## src/rtl/execution_branch_resolve.sv

```systemverilog
// EX/MEM register with branch resolution: computes the target and the taken decision, and squashes the wrong-path slot.
// Latency 1 cycle, all outputs come from flops; stall holds every flop and flush kills the capture (flush wins).
module execution_branch_resolve #(
   // Lowering this only moves the saturation point of taken_count; keep the default for the full 16-bit range.
   parameter logic [15:0] CNT_SAT = 16'hFFFF
) (
   input  logic        clk,
   input  logic        rst_n,
   input  logic        stall,
   input  logic        flush,
   input  logic        ex_valid,
   input  logic [31:0] ex_pc_plus4,
   input  logic [31:0] ex_offset_shifted,
   input  logic        ex_branch,
   input  logic        ex_branch_ne,
   input  logic        ex_zero,
   input  logic [31:0] ex_alu_result,
   input  logic [31:0] ex_write_data,
   input  logic [4:0]  ex_write_reg,
   input  logic        ex_reg_write,
   input  logic        ex_mem_read,
   input  logic        ex_mem_write,
   input  logic        ex_mem_to_reg,
   output logic        mem_valid,
   output logic        mem_pc_src,
   output logic [31:0] mem_branch_target,
   output logic [31:0] mem_alu_result,
   output logic [31:0] mem_write_data,
   output logic [4:0]  mem_write_reg,
   output logic        mem_reg_write,
   output logic        mem_mem_read,
   output logic        mem_mem_write,
   output logic        mem_mem_to_reg,
   output logic        flush_out,
   output logic [15:0] taken_count
);

   typedef struct packed {
      logic reg_write;
      logic mem_read;
      logic mem_write;
      logic mem_to_reg;
   } ctrl_t;

   logic [31:0] w_target;
   logic        w_taken;
   ctrl_t       w_ex_ctrl;

   logic        r_valid;
   logic        r_pc_src;
   logic        r_squash;
   logic [31:0] r_target;
   logic [31:0] r_alu_result;
   logic [31:0] r_write_data;
   logic [4:0]  r_write_reg;
   ctrl_t       r_ctrl;
   logic [15:0] r_taken_count;

   assign w_target  = ex_pc_plus4 + ex_offset_shifted;
   assign w_taken   = ex_valid & ex_branch & (ex_zero ^ ex_branch_ne);
   assign w_ex_ctrl = '{reg_write: ex_reg_write, mem_read: ex_mem_read,
                        mem_write: ex_mem_write, mem_to_reg: ex_mem_to_reg};

   always_ff @(posedge clk or negedge rst_n) begin
      if (!rst_n) begin
         r_valid       <= 1'b0;
         r_pc_src      <= 1'b0;
         r_squash      <= 1'b0;
         r_target      <= '0;
         r_alu_result  <= '0;
         r_write_data  <= '0;
         r_write_reg   <= '0;
         r_ctrl        <= '0;
         r_taken_count <= '0;
      end else if (flush) begin
         r_valid  <= 1'b0;
         r_pc_src <= 1'b0;
         r_ctrl   <= '0;
         r_squash <= 1'b0;
      end else if (!stall) begin
         if (r_squash) begin
            // Slot behind a taken branch is wrong-path: capture a bubble.
            r_valid  <= 1'b0;
            r_pc_src <= 1'b0;
            r_ctrl   <= '0;
            r_squash <= 1'b0;
         end else begin
            r_valid      <= ex_valid;
            r_pc_src     <= w_taken;
            r_squash     <= w_taken;
            r_target     <= w_target;
            r_alu_result <= ex_alu_result;
            r_write_data <= ex_write_data;
            r_write_reg  <= ex_write_reg;
            r_ctrl       <= ex_valid ? w_ex_ctrl : '0;
            if (w_taken && (r_taken_count != CNT_SAT)) begin
               r_taken_count <= r_taken_count + 16'd1;
            end
         end
      end
   end

   assign mem_valid         = r_valid;
   assign mem_pc_src        = r_pc_src;
   assign flush_out         = r_pc_src;
   assign mem_branch_target = r_target;
   assign mem_alu_result    = r_alu_result;
   assign mem_write_data    = r_write_data;
   assign mem_write_reg     = r_write_reg;
   assign mem_reg_write     = r_ctrl.reg_write;
   assign mem_mem_read      = r_ctrl.mem_read;
   assign mem_mem_write     = r_ctrl.mem_write;
   assign mem_mem_to_reg    = r_ctrl.mem_to_reg;
   assign taken_count       = r_taken_count;

endmodule

```

## config.mk

```make
export PLATFORM = ihp-sg13g2
export DESIGN_NAME = execution_branch_resolve
export DESIGN_NICKNAME = d
export VERILOG_FILES = /design/src/rtl/execution_branch_resolve.sv
export SDC_FILE = /design/constraint.sdc
export NUM_CORES = 1
export LEC_CHECK = 0
export ABC_CLOCK_PERIOD_IN_PS = 3400
export BUFFER_PORTS_ARGS = -buffer_cell sg13g2_buf_2
export CORE_ASPECT_RATIO = 0.75
export CORE_UTILIZATION = 55
export DETAILED_ROUTE_END_ITERATION = 8
export PLACE_DENSITY = 0.88
export SLEW_MARGIN = 30
export SYNTH_ARGS = -nofsm -noshare
export SYNTH_HDL_FRONTEND = slang
export SYNTH_SLANG_ARGS = --single-unit
```

## constraint.sdc

```tcl
create_clock -name clk -period 3.4 [get_ports clk]
set_clock_uncertainty 0.05 [all_clocks]
set_input_delay 0.68 -clock clk [delete_from_list [all_inputs] [get_ports clk]]
set_output_delay 0.68 -clock clk [all_outputs]
set_load 0.01 [all_outputs]
```

## ihp-sg13g2_excerpts/config.mk

```make
# Some lines of ihp-sg13g2/config.mk
# A value set with ?= is a default, which the design's own settings replace.
export DONT_USE_CELLS += \
sg13g2_lgcp_1 \
sg13g2_sighold \
sg13g2_slgcp_1 \
sg13g2_dfrbp_2
export IO_PLACER_V ?= Metal2
export IO_PLACER_H ?= Metal3
export CORE_MARGIN ?= 17.5
export PLACE_DENSITY ?= 0.65
export MIN_ROUTING_LAYER    ?= Metal2
export MAX_ROUTING_LAYER    ?= Metal5
```

## ihp-sg13g2_excerpts/tech.lef

```lef
# Some lines of ihp-sg13g2/lef/sg13g2_tech.lef
LAYER Metal1
  TYPE ROUTING ;
  DIRECTION HORIZONTAL ;
  PITCH 0.42 ;
  WIDTH 0.16 ;
END Metal1
LAYER Metal2
  TYPE ROUTING ;
  DIRECTION VERTICAL ;
  PITCH 0.48 ;
  WIDTH 0.20 ;
END Metal2
LAYER Metal3
  TYPE ROUTING ;
  DIRECTION HORIZONTAL ;
  PITCH 0.42 ;
  WIDTH 0.20 ;
END Metal3
LAYER Metal4
  TYPE ROUTING ;
  DIRECTION VERTICAL ;
  PITCH 0.48 ;
  WIDTH 0.20 ;
END Metal4
LAYER Metal5
  TYPE ROUTING ;
  DIRECTION HORIZONTAL ;
  PITCH 0.42 ;
  WIDTH 0.20 ;
END Metal5
# Some lines of ihp-sg13g2/lef/sg13g2_stdcell.lef
SITE CoreSite
  CLASS CORE ;
  SIZE 0.48 BY 3.78 ;
END CoreSite
```

## ihp-sg13g2_excerpts/setRC.tcl

```tcl
# Some lines of ihp-sg13g2/setRC.tcl
# kohm/um and pF/um, for estimates until the routed wires are extracted.
set_layer_rc -layer Metal2 -resistance 2.53519E-03 -capacitance 1.69121E-04
set_layer_rc -layer Metal3 -resistance 1.54329E-03 -capacitance 1.82832E-04
set_layer_rc -layer Metal4 -resistance 6.31424E-04 -capacitance 1.66454E-04
set_layer_rc -layer Metal5 -resistance 6.84051E-04 -capacitance 8.57431E-05
set_wire_rc -signal -resistance 2.07259E-03 -capacitance 1.73072E-04
set_wire_rc -clock -resistance 2.48603E-03 -capacitance 1.44812E-04
```

## ihp-sg13g2_excerpts/cells.lib

```liberty
/* Parts of the Liberty data used for synthesis and timing (excerpt, values as in the source).
   Cells: for some kinds of gate, the type with the most instances after synthesis of the first run.
   Some cells of the worst setup path after synthesis of the first run are included. Some of that
   path's arcs have their delay table, in full. Of an arc's conditions, only those that set its
   delay on the path are kept. Other cells, attributes and tables are omitted. */
/* ihp-sg13g2/lib/sg13g2_stdcell_typ_1p20V_25C.lib */
library (sg13g2_stdcell_typ_1p20V_25C) {
  delay_model : table_lookup;
  capacitive_load_unit (1,pf);
  leakage_power_unit : "1pW";
  time_unit : "1ns";
  voltage_unit : "1V";
  nom_temperature : 25;
  nom_voltage : 1.2;
  operating_conditions (sg13g2_stdcell_typ_1p20V_25C) {
    process : 1;
    temperature : 25;
    voltage : 1.2;
  }
  lu_table_template (TIMING_DELAY_7x7ds1) {
    variable_1 : input_net_transition;
    variable_2 : total_output_net_capacitance;
  }
  cell (sg13g2_dfrbpq_1) {
    area : 48.9888;
    cell_leakage_power : 510.516;
    pin (Q) {
      direction : "output";
      function : "IQ";
    }
    pin (CLK) {
      direction : "input";
      capacitance : 0.00276968;
      rise_capacitance : 0.00296935;
      fall_capacitance : 0.00253673;
    }
    pin (D) {
      direction : "input";
      capacitance : 0.00141962;
      rise_capacitance : 0.00140953;
      fall_capacitance : 0.00142972;
    }
    pin (RESET_B) {
      direction : "input";
      capacitance : 0.00508666;
      rise_capacitance : 0.00509659;
      fall_capacitance : 0.00507838;
    }
    ff (IQ,IQN) {
      clear : "RESET_B'";
      clocked_on : "CLK";
      next_state : "D";
    }
  }
  cell (sg13g2_mux2_1) {
    area : 18.144;
    cell_leakage_power : 246.339;
    pin (X) {
      direction : "output";
      function : "(!S*A0)+(S*A1)";
    }
    pin (A0) {
      direction : "input";
      capacitance : 0.00278055;
      rise_capacitance : 0.00282301;
      fall_capacitance : 0.00273808;
    }
    pin (A1) {
      direction : "input";
      capacitance : 0.00288461;
      rise_capacitance : 0.0029269;
      fall_capacitance : 0.00284232;
    }
    pin (S) {
      direction : "input";
      capacitance : 0.00505031;
      rise_capacitance : 0.00509659;
      fall_capacitance : 0.00500403;
    }
  }
  cell (sg13g2_nand2_1) {
    area : 7.2576;
    cell_leakage_power : 81.2456;
    pin (Y) {
      direction : "output";
      function : "!(A*B)";
    }
    pin (A) {
      direction : "input";
      capacitance : 0.00288593;
      rise_capacitance : 0.00292764;
      fall_capacitance : 0.00284422;
    }
    pin (B) {
      direction : "input";
      capacitance : 0.00297812;
      rise_capacitance : 0.00309603;
      fall_capacitance : 0.0028602;
    }
  }
  cell (sg13g2_nor4_2) {
    area : 21.7728;
    pin (Y) {
      direction : "output";
      function : "!(A+B+C+D)";
      timing () {
        related_pin : "B";
        timing_sense : negative_unate;
        timing_type : combinational;
        cell_rise (TIMING_DELAY_7x7ds1) {
          index_1 ("0.0186, 0.0966, 0.174, 0.3294, 0.6408, 1.263, 2.5074");
          index_2 ("0.001, 0.0468, 0.078, 0.1296, 0.216, 0.36, 0.6");
          values ( \
            "0.106402, 0.381209, 0.565723, 0.870422, 1.38039, 2.23012, 3.64633", \
            "0.131772, 0.407908, 0.592791, 0.898184, 1.40872, 2.25888, 3.6756", \
            "0.148284, 0.429142, 0.614416, 0.91995, 1.43094, 2.28123, 3.69725", \
            "0.171035, 0.469407, 0.655678, 0.961455, 1.47611, 2.32276, 3.73989", \
            "0.198486, 0.541047, 0.735455, 1.04524, 1.55715, 2.40812, 3.82583", \
            "0.229612, 0.652975, 0.869757, 1.19948, 1.724, 2.5772, 3.99471", \
            "0.283305, 0.82364, 1.08197, 1.45514, 2.02385, 2.90841, 4.33699" \
          );
        }
      }
    }
    pin (A) {
      direction : "input";
      capacitance : 0.00575888;
      rise_capacitance : 0.00569235;
      fall_capacitance : 0.0058254;
    }
    pin (B) {
      direction : "input";
      capacitance : 0.00571716;
      rise_capacitance : 0.00569981;
      fall_capacitance : 0.0057345;
    }
    pin (C) {
      direction : "input";
      capacitance : 0.00567206;
      rise_capacitance : 0.00570015;
      fall_capacitance : 0.00564397;
    }
    pin (D) {
      direction : "input";
      capacitance : 0.00553397;
      rise_capacitance : 0.00571868;
      fall_capacitance : 0.00534926;
    }
  }
  cell (sg13g2_xnor2_1) {
    area : 14.5152;
    pin (Y) {
      direction : "output";
      function : "!(A^B)";
      timing () {
        related_pin : "A";
        timing_sense : positive_unate;
        timing_type : combinational;
        when : "B";
        cell_fall (TIMING_DELAY_7x7ds1) {
          index_1 ("0.0186, 0.0966, 0.174, 0.3294, 0.6408, 1.263, 2.5074");
          index_2 ("0.001, 0.0234, 0.039, 0.0648, 0.108, 0.18, 0.3");
          values ( \
            "0.071193, 0.16795, 0.232227, 0.338121, 0.51493, 0.809684, 1.30039", \
            "0.106734, 0.203694, 0.26812, 0.374088, 0.551458, 0.84564, 1.33683", \
            "0.130174, 0.227612, 0.291968, 0.397946, 0.575111, 0.869976, 1.36067", \
            "0.163839, 0.262362, 0.326809, 0.43271, 0.609731, 0.904456, 1.39557", \
            "0.210486, 0.31224, 0.376005, 0.482153, 0.658833, 0.953468, 1.44452", \
            "0.269102, 0.378545, 0.442499, 0.54727, 0.723865, 1.01858, 1.50942", \
            "0.341313, 0.465667, 0.529794, 0.635591, 0.811128, 1.10565, 1.59615" \
          );
        }
      }
    }
    pin (A) {
      direction : "input";
      capacitance : 0.00562179;
      rise_capacitance : 0.00565498;
      fall_capacitance : 0.0055886;
    }
    pin (B) {
      direction : "input";
      capacitance : 0.00508831;
      rise_capacitance : 0.00510961;
      fall_capacitance : 0.00506701;
    }
  }
}
```

* Word-level counts from Yosys, hierarchy flattened
Cells that the tools add are included.
W data, S select, Z words.
** Operators by class
- $add $sub $neg :: 2
- Multiplexer cells :: 10
- Equal/unequal tests :: 2
- Reduce and logical (&&, ||, !) cells :: 3
- Bitwise logic cells :: 6
** Operators by type and width (count)
- $add A32 B32 Y32 :: 1
- $add A16 B1 Y16 const B :: 1
- $mux W4 :: 4
- $ne A16 B16 Y1 const B :: 1
- $mux W1 :: 6
- $reduce_and A4 Y1 :: 1
- $not A1 Y1 :: 3
- $reduce_and A3 Y1 :: 1
- $and A1 B1 Y1 :: 2
- $ne A2 B1 Y1 const B :: 1
- $logic_and A1 B1 Y1 :: 1
- $xor A1 B1 Y1 :: 1
** Word-level totals
- Register bits :: 123
- Input port bits :: 145
- Word-level logic and storage cells :: 34
- Output and inout bits :: 124

* Depth between registers and ports, before layout
Gate-level depths: netlist of the first run.
- Word-level depth :: 5
- Mapped depth :: 12
- Depth with buffers taken out :: 10

* Least setup slack after synthesis of the first run
No wires, ideal clock.
- Path kind :: input -> register
- Start :: in ex_pc_plus4[7]
- End :: reg r_target[30] (netlist: mem_branch_target[30])
- Setup slack :: 0.946 ns
- Required time :: 3.224 ns
- Stages on the path :: 12
- Arrival :: 2.278 ns
- Buffers on the path :: 2
- Library setup time :: 0.126 ns
- Cell sequence :: buf_8 xnor2_1 or3_1 nor4_2 or4_1 buf_4 a221oi_1 nor4_2 nor3_1 nor4_2 xnor2_1 o21ai_1
** Between the ends
- Cells in the longest elaborated chain, start to end :: 1
** RTL lines
- start, declared :: RTL line 12 : input logic [31:0] ex_pc_plus4,
- $add A32 B32 Y32 :: RTL line 59 : assign w_target = ex_pc_plus4 + ex_offset_shifted;
- end signal, assigned :: RTL line 91 : r_target <= w_target;
- end, declared :: RTL line 52 : logic [31:0] r_target;
No other way between the ends.
A chain may end at the register's enable or synchronous reset.

* Worst setup path after layout of the first run
- Start :: in ex_offset_shifted[8]
- End :: reg r_target[30] (netlist: mem_branch_target[30])
** Between the ends
- Cells in the longest elaborated chain, start to end :: 1
** RTL lines
- start, declared :: RTL line 13 : input logic [31:0] ex_offset_shifted,
- $add A32 B32 Y32 :: RTL line 59
No other way between the ends.

* Use of the excerpt's cells after synthesis of the first run
** Cells by type
- dfrbpq_1 :: count 123, area 6025.6 um^2
- mux2_1 :: count 74, area 1342.7 um^2
- nand2_1 :: count 59, area 428.2 um^2
- xnor2_1 :: count 50, area 725.8 um^2
- nor4_2 :: count 3, area 65.3 um^2
- types not in the excerpt (24) :: count 312, area 3013.3 um^2
- total :: count 621, area 11600.9 um^2

* Slew, load and delay along the worst setup path after synthesis of the first run
No wires, ideal clock.
** Start of the path
- Path kind :: input -> register
- Input arrival :: 0.6800 ns
** Arcs
- buf_8 :: pins A->X, transitions fall->fall, input slew 0.0000 ns, load capacitance 0.0206 pF, arc delay 0.0611 ns, arrival at the output 0.7411 ns
- xnor2_1 :: pins A->Y, transitions fall->fall, input slew 0.0227 ns, load capacitance 0.0081 pF, arc delay 0.1036 ns, arrival at the output 0.8447 ns
- or3_1 :: pins B->X, transitions fall->fall, input slew 0.0679 ns, load capacitance 0.0086 pF, arc delay 0.1715 ns, arrival at the output 1.0162 ns
- nor4_2 :: pins A->Y, transitions fall->rise, input slew 0.0516 ns, load capacitance 0.0115 pF, arc delay 0.1849 ns, arrival at the output 1.2011 ns
- or4_1 :: pins A->X, transitions rise->rise, input slew 0.1618 ns, load capacitance 0.0039 pF, arc delay 0.1447 ns, arrival at the output 1.3458 ns
- buf_4 :: pins A->X, transitions rise->rise, input slew 0.0335 ns, load capacitance 0.0148 pF, arc delay 0.0902 ns, arrival at the output 1.4360 ns
- a221oi_1 :: pins A1->Y, transitions rise->fall, input slew 0.0328 ns, load capacitance 0.0058 pF, arc delay 0.0797 ns, arrival at the output 1.5157 ns
- nor4_2 :: pins A->Y, transitions fall->rise, input slew 0.0870 ns, load capacitance 0.0211 pF, arc delay 0.2546 ns, arrival at the output 1.7703 ns
- nor3_1 :: pins A->Y, transitions rise->fall, input slew 0.2369 ns, load capacitance 0.0057 pF, arc delay 0.1081 ns, arrival at the output 1.8783 ns
- nor4_2 :: pins B->Y, transitions fall->rise, input slew 0.0731 ns, load capacitance 0.0146 pF, arc delay 0.2059 ns, arrival at the output 2.0842 ns
- xnor2_1 :: pins A->Y, transitions rise->rise, input slew 0.1853 ns, load capacitance 0.0035 pF, arc delay 0.1353 ns, arrival at the output 2.2195 ns
- o21ai_1 :: pins A2->Y, transitions rise->fall, input slew 0.0765 ns, load capacitance 0.0014 pF, arc delay 0.0586 ns, arrival at the output 2.2780 ns
** End of the path
- Arrival :: 2.2780 ns
- Required time :: 3.2240 ns
- Setup slack :: 0.9460 ns

==> results of run 1 <==
[area by class of cell]
cell class	count	area (um^2)
clock buffers	49	1500
fillers	783	4620
repair buffers	310	2740
inverters	19	103
multi-input cells	445	5190
flip-flops and latches	123	6030
clock inverters	5	27.2
[where the power goes]
| part | switching [uW] | internal, uW |
|---|---|---|
| clock | 597 | 1400 |
| combinational | 345 | 330 |
| sequential | 97.2 | 2240 |
[synthesized netlist by cell type, types with 4 or more instances]
cell        n  area share [%]
nor4_1      4            0.38
nand3_1    24             1.9
nand4_1     4            0.38
or2_1      13             1.0
and2_1      6            0.47
xnor2_1    50             6.3
a21oi_1    24             1.9
a22oi_1    10            0.94
a21o_1      8            0.88
mux2_1     74              12
nand2b_1    7            0.55
nor2_1     36             2.3
inv_1      19            0.89
nand2_1    59             3.7
a221oi_1   16             2.0
and3_1      7            0.77
xor2_1     22             2.8
nor2b_1     9            0.70
o21ai_1    45             3.5
dfrbpq_1  123              52
buf_1      31             1.9
nor3_1     14             1.1
[worst max path at each step]
stage | from | endpoint | slack, ns
2_1_floorplan | ex_pc_plus4[7] | mem_branch_target[30] | 0.95
3_5_place_dp | ex_offset_shifted[8] | mem_branch_target[31] | 0.69
5_1_grt | ex_offset_shifted[8] | mem_branch_target[30] | 0.90
4_1_cts | ex_offset_shifted[8] | mem_branch_target[30] | 1.07
3_3_place_gp | ex_offset_shifted[8] | mem_branch_target[31] | 0.77
6_report | ex_offset_shifted[8] | mem_branch_target[30] | 1.07
[metal layers]
metal | global-route usage, % | up-vias | part of all wire, %
Metal5 | 0 | - | 0.020
Metal4 | 0.165 | 2 | 2.8
Metal3 | 20.8 | 141 | 48
Metal2 | 29.6 | 2734 | 50
Metal1 | - | 2924 | -
[critical path: cells and delay by family]
kind	cells	cell delay, ns
AOI/OAI and AO/OA	2	0.18
xor gates and xnor gates	2	0.29
buffers and inverters	1	0.07
and+or+nand+nor	6	1.30
[layout by cell type (no fill, tap or decap), drive strengths merged, types with 24 or more instances in the layout]
master and instances:
buf 359, inv 24, o21ai 45, mux2 74, xnor2 50, nand3 24, nand2 59, a21oi 24
nor2 36, dfrbpq 123
[cell families (layout without fill, tap and decap cells)]
logic type      Yosys count  in the layout  synth area share, %
mux                      74             74                 11.6
buf+inv                  53            383                 3.36
simple gates            196            196                 14.9
xor+xnor                 72             72                 9.01
compound gates          103            103                 9.21
flops                   123            123                 51.9
[through the flow]
stage / worst slack (ns) / utilization (%) / hold WS, ns / instances / total power (uW)
5_1_grt: 0.900 / 77.1 / 0.251 / 951 / 5150
6_report: 1.07 / 77.1 / 0.232 / 951 / 5000
3_5_place_dp: 0.691 / 69.5 / 0.229 / 897 / 3000
4_1_cts: 1.07 / 77.1 / 0.236 / 951 / 5000
2_1_floorplan: 0.946 / - / 0.237 / 621 / 2640
3_3_place_gp: 0.773 / 69.5 / 0.222 / 897 / 2980
==> metrics, run 1 <==
final setup violation count=0; post-synthesis instance area=11600 um^2; Hold Path Cell Cnt=2; FMAX=0.428 GHz; largest net degree at the start of global routing=17; initial antenna violation count=0; Syn. warnings=1; Post-CTS Repair Setup Buffers=0; vias per inst=6.10; synth unique cells=29; worst path required time=3.59 ns; Critical R2R Launch=r_squash; Metal3 wire len=14600 um; Avg Cell Area, Syn=18.7 um^2; Metal2 WL=15200 um; RR Endpoint=taken_count[12]; vias in the first global route=5914; Final nets=1093; Tmin final=2.33 ns; Rel. slew slack=83.4%; Max-cap violations=0; Syn Inst Count=621; hold path start=mem_branch_target[21]; dpl cell area=14100 um^2; Hold Fails Final Rpt=0; slowest stage delay, CP=0.30 ns; drc violations=0; Slowest-stage cell, CP=nor4_2; Antenna Nets Post-Route=0; Metal4 wire length=847 um; Die Wd=203 um; gr ovfl total=0; Mapped Nets=766; Pwr Density=321 nW/um^2; IO buf count=268; Bufs on Longest Clock Path=3; Worst-path clk slew=0.02 ns; Worst-Margin Slew=0.417 ns; status=finished with violations; arrival time at the worst endpoint=2.52 ns; CP most frequent cell=nor4_2; Yosys reg bits=123; worst-path cell chain=buf_2 -> xnor2_1 -> or3_1 -> nor4_2 -> or4_1 -> a221oi_1 -> nor4_2 -> nor3_1 -> nor4_2 -> xnor2_1 -> o21ai_1; DR vias=5801; CP Launch Type=input port; first-pass GRT wire length=45300 um; worst hold path type=register to register; CTS Hold Bufs=0; CTS tree=done; Initial Utilization=57.4%; violated checks=fanout limit; Max VDD drop=4120 uV; WS Path Type=input port to register; hpwl dp=22500 um; fin area=15600 um^2; final wirelength=30700 um; RSZ-0062 raised after global routing=no; Boundary Pins=269; Slew Viols, Final=0; worst r2r path cells=9; post-CTS sizing=0; clock sink total=123; sequential area share after synthesis=51.9%; WHS Endpoint=mem_branch_target[21]; Inserted Clock Buffers=49; reg-to-reg slack, setup=1.38 ns; Die Ht=161 um; 1st-pass router iterations=4; Ant. Diodes=0; Final Wtd Congestion=0.608; wire length per cell=32.3 um; core footprint=20200 um^2; critical path endpoint category=register; 1st-iter DRT viols=300; Global Route Usage Sum=12.4%; TAP cells=0; TNS Setup=0 ns; leakage power=0.434 uW; Die ar.=32600 um^2; Tcrit/Tclk final=68.7%; layout cell share with drive strength beyond 1=33.6%; CTS H-tree depth=5; clock latency at the later pin of the worst-skew pair=0.36 ns; crit path max fanout=6; FP Rows=32; max-fanout violation count=1; area grow syn2layout=34.3%; Root Driver=buf_8; predominant post-synthesis flop cell=dfrbpq_1
Power figures use the tool's default switching activity.
==> inputs of run 2 (changes only) <==
--- a/config.mk
+++ b/config.mk
@@ -5,12 +5,12 @@
 export SDC_FILE = /design/constraint.sdc
 export NUM_CORES = 1
 export LEC_CHECK = 0
-export ABC_CLOCK_PERIOD_IN_PS = 3400
+export ABC_CLOCK_PERIOD_IN_PS = 2100
 export BUFFER_PORTS_ARGS = -buffer_cell sg13g2_buf_2
 export CORE_ASPECT_RATIO = 0.75
-export CORE_UTILIZATION = 55
+export CORE_UTILIZATION = 46
 export DETAILED_ROUTE_END_ITERATION = 8
-export PLACE_DENSITY = 0.88
+export PLACE_DENSITY = 0.79
 export SLEW_MARGIN = 30
 export SYNTH_ARGS = -nofsm -noshare
 export SYNTH_HDL_FRONTEND = slang
==> constraint.sdc (replaced) <==
create_clock -name clk -period 2.1 [get_ports clk]
set_clock_uncertainty 0.05 [all_clocks]
set_input_delay 0.42 -clock clk [delete_from_list [all_inputs] [get_ports clk]]
set_output_delay 0.42 -clock clk [all_outputs]
set_load 0.01 [all_outputs]
==> metrics, run 2 (same netlist as run 1, synthesis figures left out) <==
Pwr Density=502 nW/um^2; Root Driver=buf_8; Die ar.=37700 um^2; CTS tree=done; CTS H-tree depth=5; IO buf count=268; FP Rows=36; dpl cell area=14500 um^2; Tcrit/Tclk final=88.4%; Final nets=1155; Rel. slew slack=88.9%; Critical R2R Launch=r_squash; Max VDD drop=9510 uV; Post-CTS Repair Setup Buffers=0; post-CTS sizing=0; hpwl dp=22600 um; Metal2 WL=14400 um; crit path max fanout=6; Bufs on Longest Clock Path=3; worst r2r path cells=6; drc violations=0; final core area utilization=64.6%; Max-cap violations=0; final wirelength=28700 um; 1st-pass router iterations=4; area grow syn2layout=38.5%; Seq. cell area=6030 um^2; initial antenna violation count=0; footprint of the multi-input gates=5190 um^2; max-fanout violation count=1; Antenna Nets Post-Route=0; leakage power=0.687 uW; RSZ-0062 raised after global routing=no; fin area=16100 um^2; wire length per cell=28.3 um; clock sink total=123; Metal3 wire len=14000 um; Die Wd=218 um; Final Wtd Congestion=0.615; Filler cells=1199; slowest stage delay, CP=0.21 ns; layout cell share with drive strength beyond 1=32.4%; Slew Viols, Final=0; Ant. Diodes=0; crit path launch=ex_pc_plus4[15]; Critical Path End=mem_branch_target[30]; RR Endpoint=mem_alu_result[6]; Worst-path clk slew=0.03 ns; final setup violation count=0; critical path endpoint category=register; Worst-Margin Slew=0.277 ns; Hold Fails Final Rpt=0; core footprint=24900 um^2; Tot Pwr=8070 uW; arrival time at the worst endpoint=2.04 ns; Initial Utilization=46.6%; worst-path cell chain=buf_2 -> xnor2_1 -> nor3_1 -> a221oi_1 -> o21ai_1 -> a221oi_1 -> nor4_2 -> buf_8 -> nor3_2 -> nor4_2 -> xnor2_1 -> o21ai_1; Inserted Clock Buffers=49; DR vias=5696; gr ovfl total=0; Metal4 wire length=304 um; worst hold path type=input port to register; hold path start=ex_write_data[7]; vias per inst=5.62; most frequent cells in the layout=buf_2, dfrbpq_1, buf_1; largest net degree at the start of global routing=17; Tmin final=1.86 ns; first-pass GRT wire length=42700 um; Slowest-stage cell, CP=nor4_2; most common cell after layout, fill and taps aside=buf_2; 1st-iter DRT viols=231; Die Ht=173 um; hold_ws=0.194 ns; TAP cells=0; FMAX=0.538 GHz; clock latency at the later pin of the worst-skew pair=0.35 ns; status=finished with violations; reg-to-reg slack, setup=0.43 ns; worst path required time=2.28 ns; CP Launch Type=input port; Boundary Pins=269; Global Route Usage Sum=9.99%; CTS Hold Bufs=0; violated checks=fanout limit; vias in the first global route=6052; WS Path Type=input port to register
run 2: per-stage QoR:
stage / TNS [ns] / cells / setup slack [ns]
finish: 0 / 1013 / 0.243
global route: 0 / 1013 / 0.115
CTS: 0 / 1013 / 0.242
detailed placement: -0.584 / 959 / -0.111
global placement: -0.226 / 959 / -0.0714
floorplan: 0 / 621 / 0.00905
run 2: area by class of cell:
type	count	share of cell area, %
inverter	19	0.644
clock inverter	5	0.169
sequential	123	37.5
clock buffer	49	9.36
timing repair buffer	372	20.0
multi-input combinational	445	32.3
run 2: where the power goes:
group	switching (uW)	total [uW]	internal, uW
clock	931	3190	2260
sequential	148	3770	3620
combinational	548	1110	563
run 2: routing by layer:
layer / GRT usage [%] / vias to the layer above / part of all wire [%]
Metal1: - / 3044 / -
Metal2: 23.1 / 2578 / 50
Metal3: 17.5 / 74 / 49
Metal4: 0 / 0 / 1.1
Metal5: 0 / - / 0
run 2: worst min path at each step:
stage                                  to  slack [ns]  cells after the start
finish                  mem_write_data[7]        0.19                      2
global route             mem_write_reg[0]        0.16                      2
CTS                      mem_write_reg[0]        0.16                      2
detailed placement   mem_branch_target[1]        0.23                      2
global placement    mem_branch_target[15]        0.22                      2
floorplan            mem_branch_target[0]        0.24                      2
run 2: critical path: cells and delay by family:
kind / cells / cell delay, ns
compound gates: 4 / 0.55
xor+xnor: 2 / 0.25
buf+inv: 2 / 0.19
simple gates: 4 / 0.62
==> inputs of run 3 (changes only) <==
--- a/config.mk
+++ b/config.mk
@@ -6,11 +6,12 @@
 export NUM_CORES = 1
 export LEC_CHECK = 0
 export ABC_CLOCK_PERIOD_IN_PS = 2100
-export BUFFER_PORTS_ARGS = -buffer_cell sg13g2_buf_2
 export CORE_ASPECT_RATIO = 0.75
-export CORE_UTILIZATION = 46
+export CORE_UTILIZATION = 56
 export DETAILED_ROUTE_END_ITERATION = 8
-export PLACE_DENSITY = 0.79
+export DONT_BUFFER_PORTS = 1
+export PLACE_DENSITY = 0.78
+export SKIP_CTS_REPAIR_TIMING = 1
 export SLEW_MARGIN = 30
 export SYNTH_ARGS = -nofsm -noshare
 export SYNTH_HDL_FRONTEND = slang
==> metrics, run 3 (same netlist as run 1, synthesis figures left out) <==
status=finished with violations; violated checks=fanout limit; vias per inst=6.99; Slowest-stage cell, CP=nor4_2; reg-to-reg slack, setup=0.31 ns; most common cell after layout, fill and taps aside=dfrbpq_1; Bufs and invs on worst path=0; Pwr Density=579 nW/um^2; first-pass GRT wire length=39400 um; CTS tree=done; Global Route Usage Sum=10.8%; Crit path max-delay family=simple AND/OR/NAND/NOR gates; crit path max fanout=6; WHS Endpoint=mem_reg_write; Max-cap violations=0; max-fanout violation count=1; Critical R2R Launch=r_squash; Antenna Nets Post-Route=0; gr ovfl total=0; Initial Utilization=57.9%; Bufs on Longest Clock Path=3; CTS H-tree depth=5; clock sink total=123; Tcrit/Tclk final=89.7%; Worst-path clk slew=0.02 ns; dpl cell area=11700 um^2; drc violations=0; wire length per cell=38.4 um; WS Path Type=input port to register; core footprint=20000 um^2; fin area=13300 um^2; Hold Path Cell Cnt=1; RR Endpoint=mem_write_reg[1]; leakage power=0.527 uW; pre-CTS setup slack=-0.116 ns; worst-path cell chain=xnor2_1 -> nor3_1 -> a221oi_1 -> o21ai_1 -> a221oi_1 -> nor4_2 -> nor3_1 -> nor4_2 -> a21o_1 -> nand4_1; DR vias=4875; Die ar.=32100 um^2; Metal2 WL=14000 um; Root Driver=buf_8; Die Wd=201 um; CP Launch Type=input port; Inserted Clock Buffers=49; Filler cells=901; 1st-pass router iterations=4; clock latency at the later pin of the worst-skew pair=0.36 ns; Final Wtd Congestion=0.559; worst path required time=2.27 ns; layout cell share with drive strength beyond 1=7.75%; Hold Fails Final Rpt=0; Rel. slew slack=87.1%; IO buf count=0; worst r2r path cells=6; hold path start=flush; FMAX=0.531 GHz; RSZ-0062 raised after global routing=no; area grow syn2layout=14.3%; final setup violation count=0; Final nets=839; final worst setup slack=0.216 ns; Tmin final=1.88 ns; Max VDD drop=10900 uV; Slew Viols, Final=0; slowest stage delay, CP=0.32 ns; hpwl dp=19900 um; 1st-iter DRT viols=321; TAP cells=0; vias in the first global route=4916; Boundary Pins=269; final wirelength=26700 um; Metal3 wire len=12400 um; most frequent cells in the layout=dfrbpq_1, mux2_1, nand2_1; critical path endpoint category=register; Worst-Margin Slew=0.324 ns; Metal4 wire length=392 um; Ant. Diodes=0; arrival time at the worst endpoint=2.05 ns; initial antenna violation count=0; hold_ws=0.0689 ns; FP Rows=32; largest net degree at the start of global routing=124; Die Ht=160 um; worst hold path type=input port to register
[run 3: where the power goes]
group          switching (uW)  internal (uW)
combinational             249            295
sequential                305           3620
clock                     938           2260
total                    1490           6180
[run 3: cell type report]
type	instances	area (um^2)	area share, %
Clock inverter	5	27.2	0.205
Multi-Input combinational cell	445	5190	39.2
Timing Repair Buffer	56	408	3.08
Clock buffer	49	1500	11.3
Sequential cell	123	6030	45.4
Inverter	19	103	0.780
[run 3: stage by stage]
stage | power (uW) | utilization [%] | TNS, ns | std cells
finish | 7670 | 66.2 | 0 | 697
global route | 7900 | 66.2 | 0 | 697
CTS | 7680 | 66.2 | 0 | 697
detailed placement | 4480 | 58.6 | -0.483 | 643
global placement | 4450 | 58.6 | -0.203 | 643
floorplan | 4270 | - | 0 | 621
[run 3: how the worst max path moves through the flow]
| stage | cells past startpoint | end | startpoint |
|---|---|---|---|
| global placement | 11 | mem_branch_target[28] | ex_offset_shifted[0] |
| finish | 10 | mem_branch_target[31] | ex_pc_plus4[16] |
| detailed placement | 11 | mem_branch_target[30] | ex_offset_shifted[0] |
| CTS | 11 | mem_branch_target[31] | ex_offset_shifted[0] |
| global route | 11 | mem_branch_target[31] | ex_offset_shifted[0] |
| floorplan | 12 | mem_branch_target[30] | ex_pc_plus4[7] |
[run 3: worst register-to-register path: stages, from the launching register on]
cell	delay, ns
dfrbpq_1	0.26
nor3_1	0.20
buf_1	0.25
buf_1	0.20
buf_1	0.23
buf_1	0.27
mux2_1	0.22
[run 3: per-layer routing]
layer	track usage, %	vias to the layer above	part of all wire, %
Metal5	0	-	0
Metal4	0	0	1.5
Metal3	17.3	87	46
Metal2	26.7	2380	52
Metal1	-	2408	-
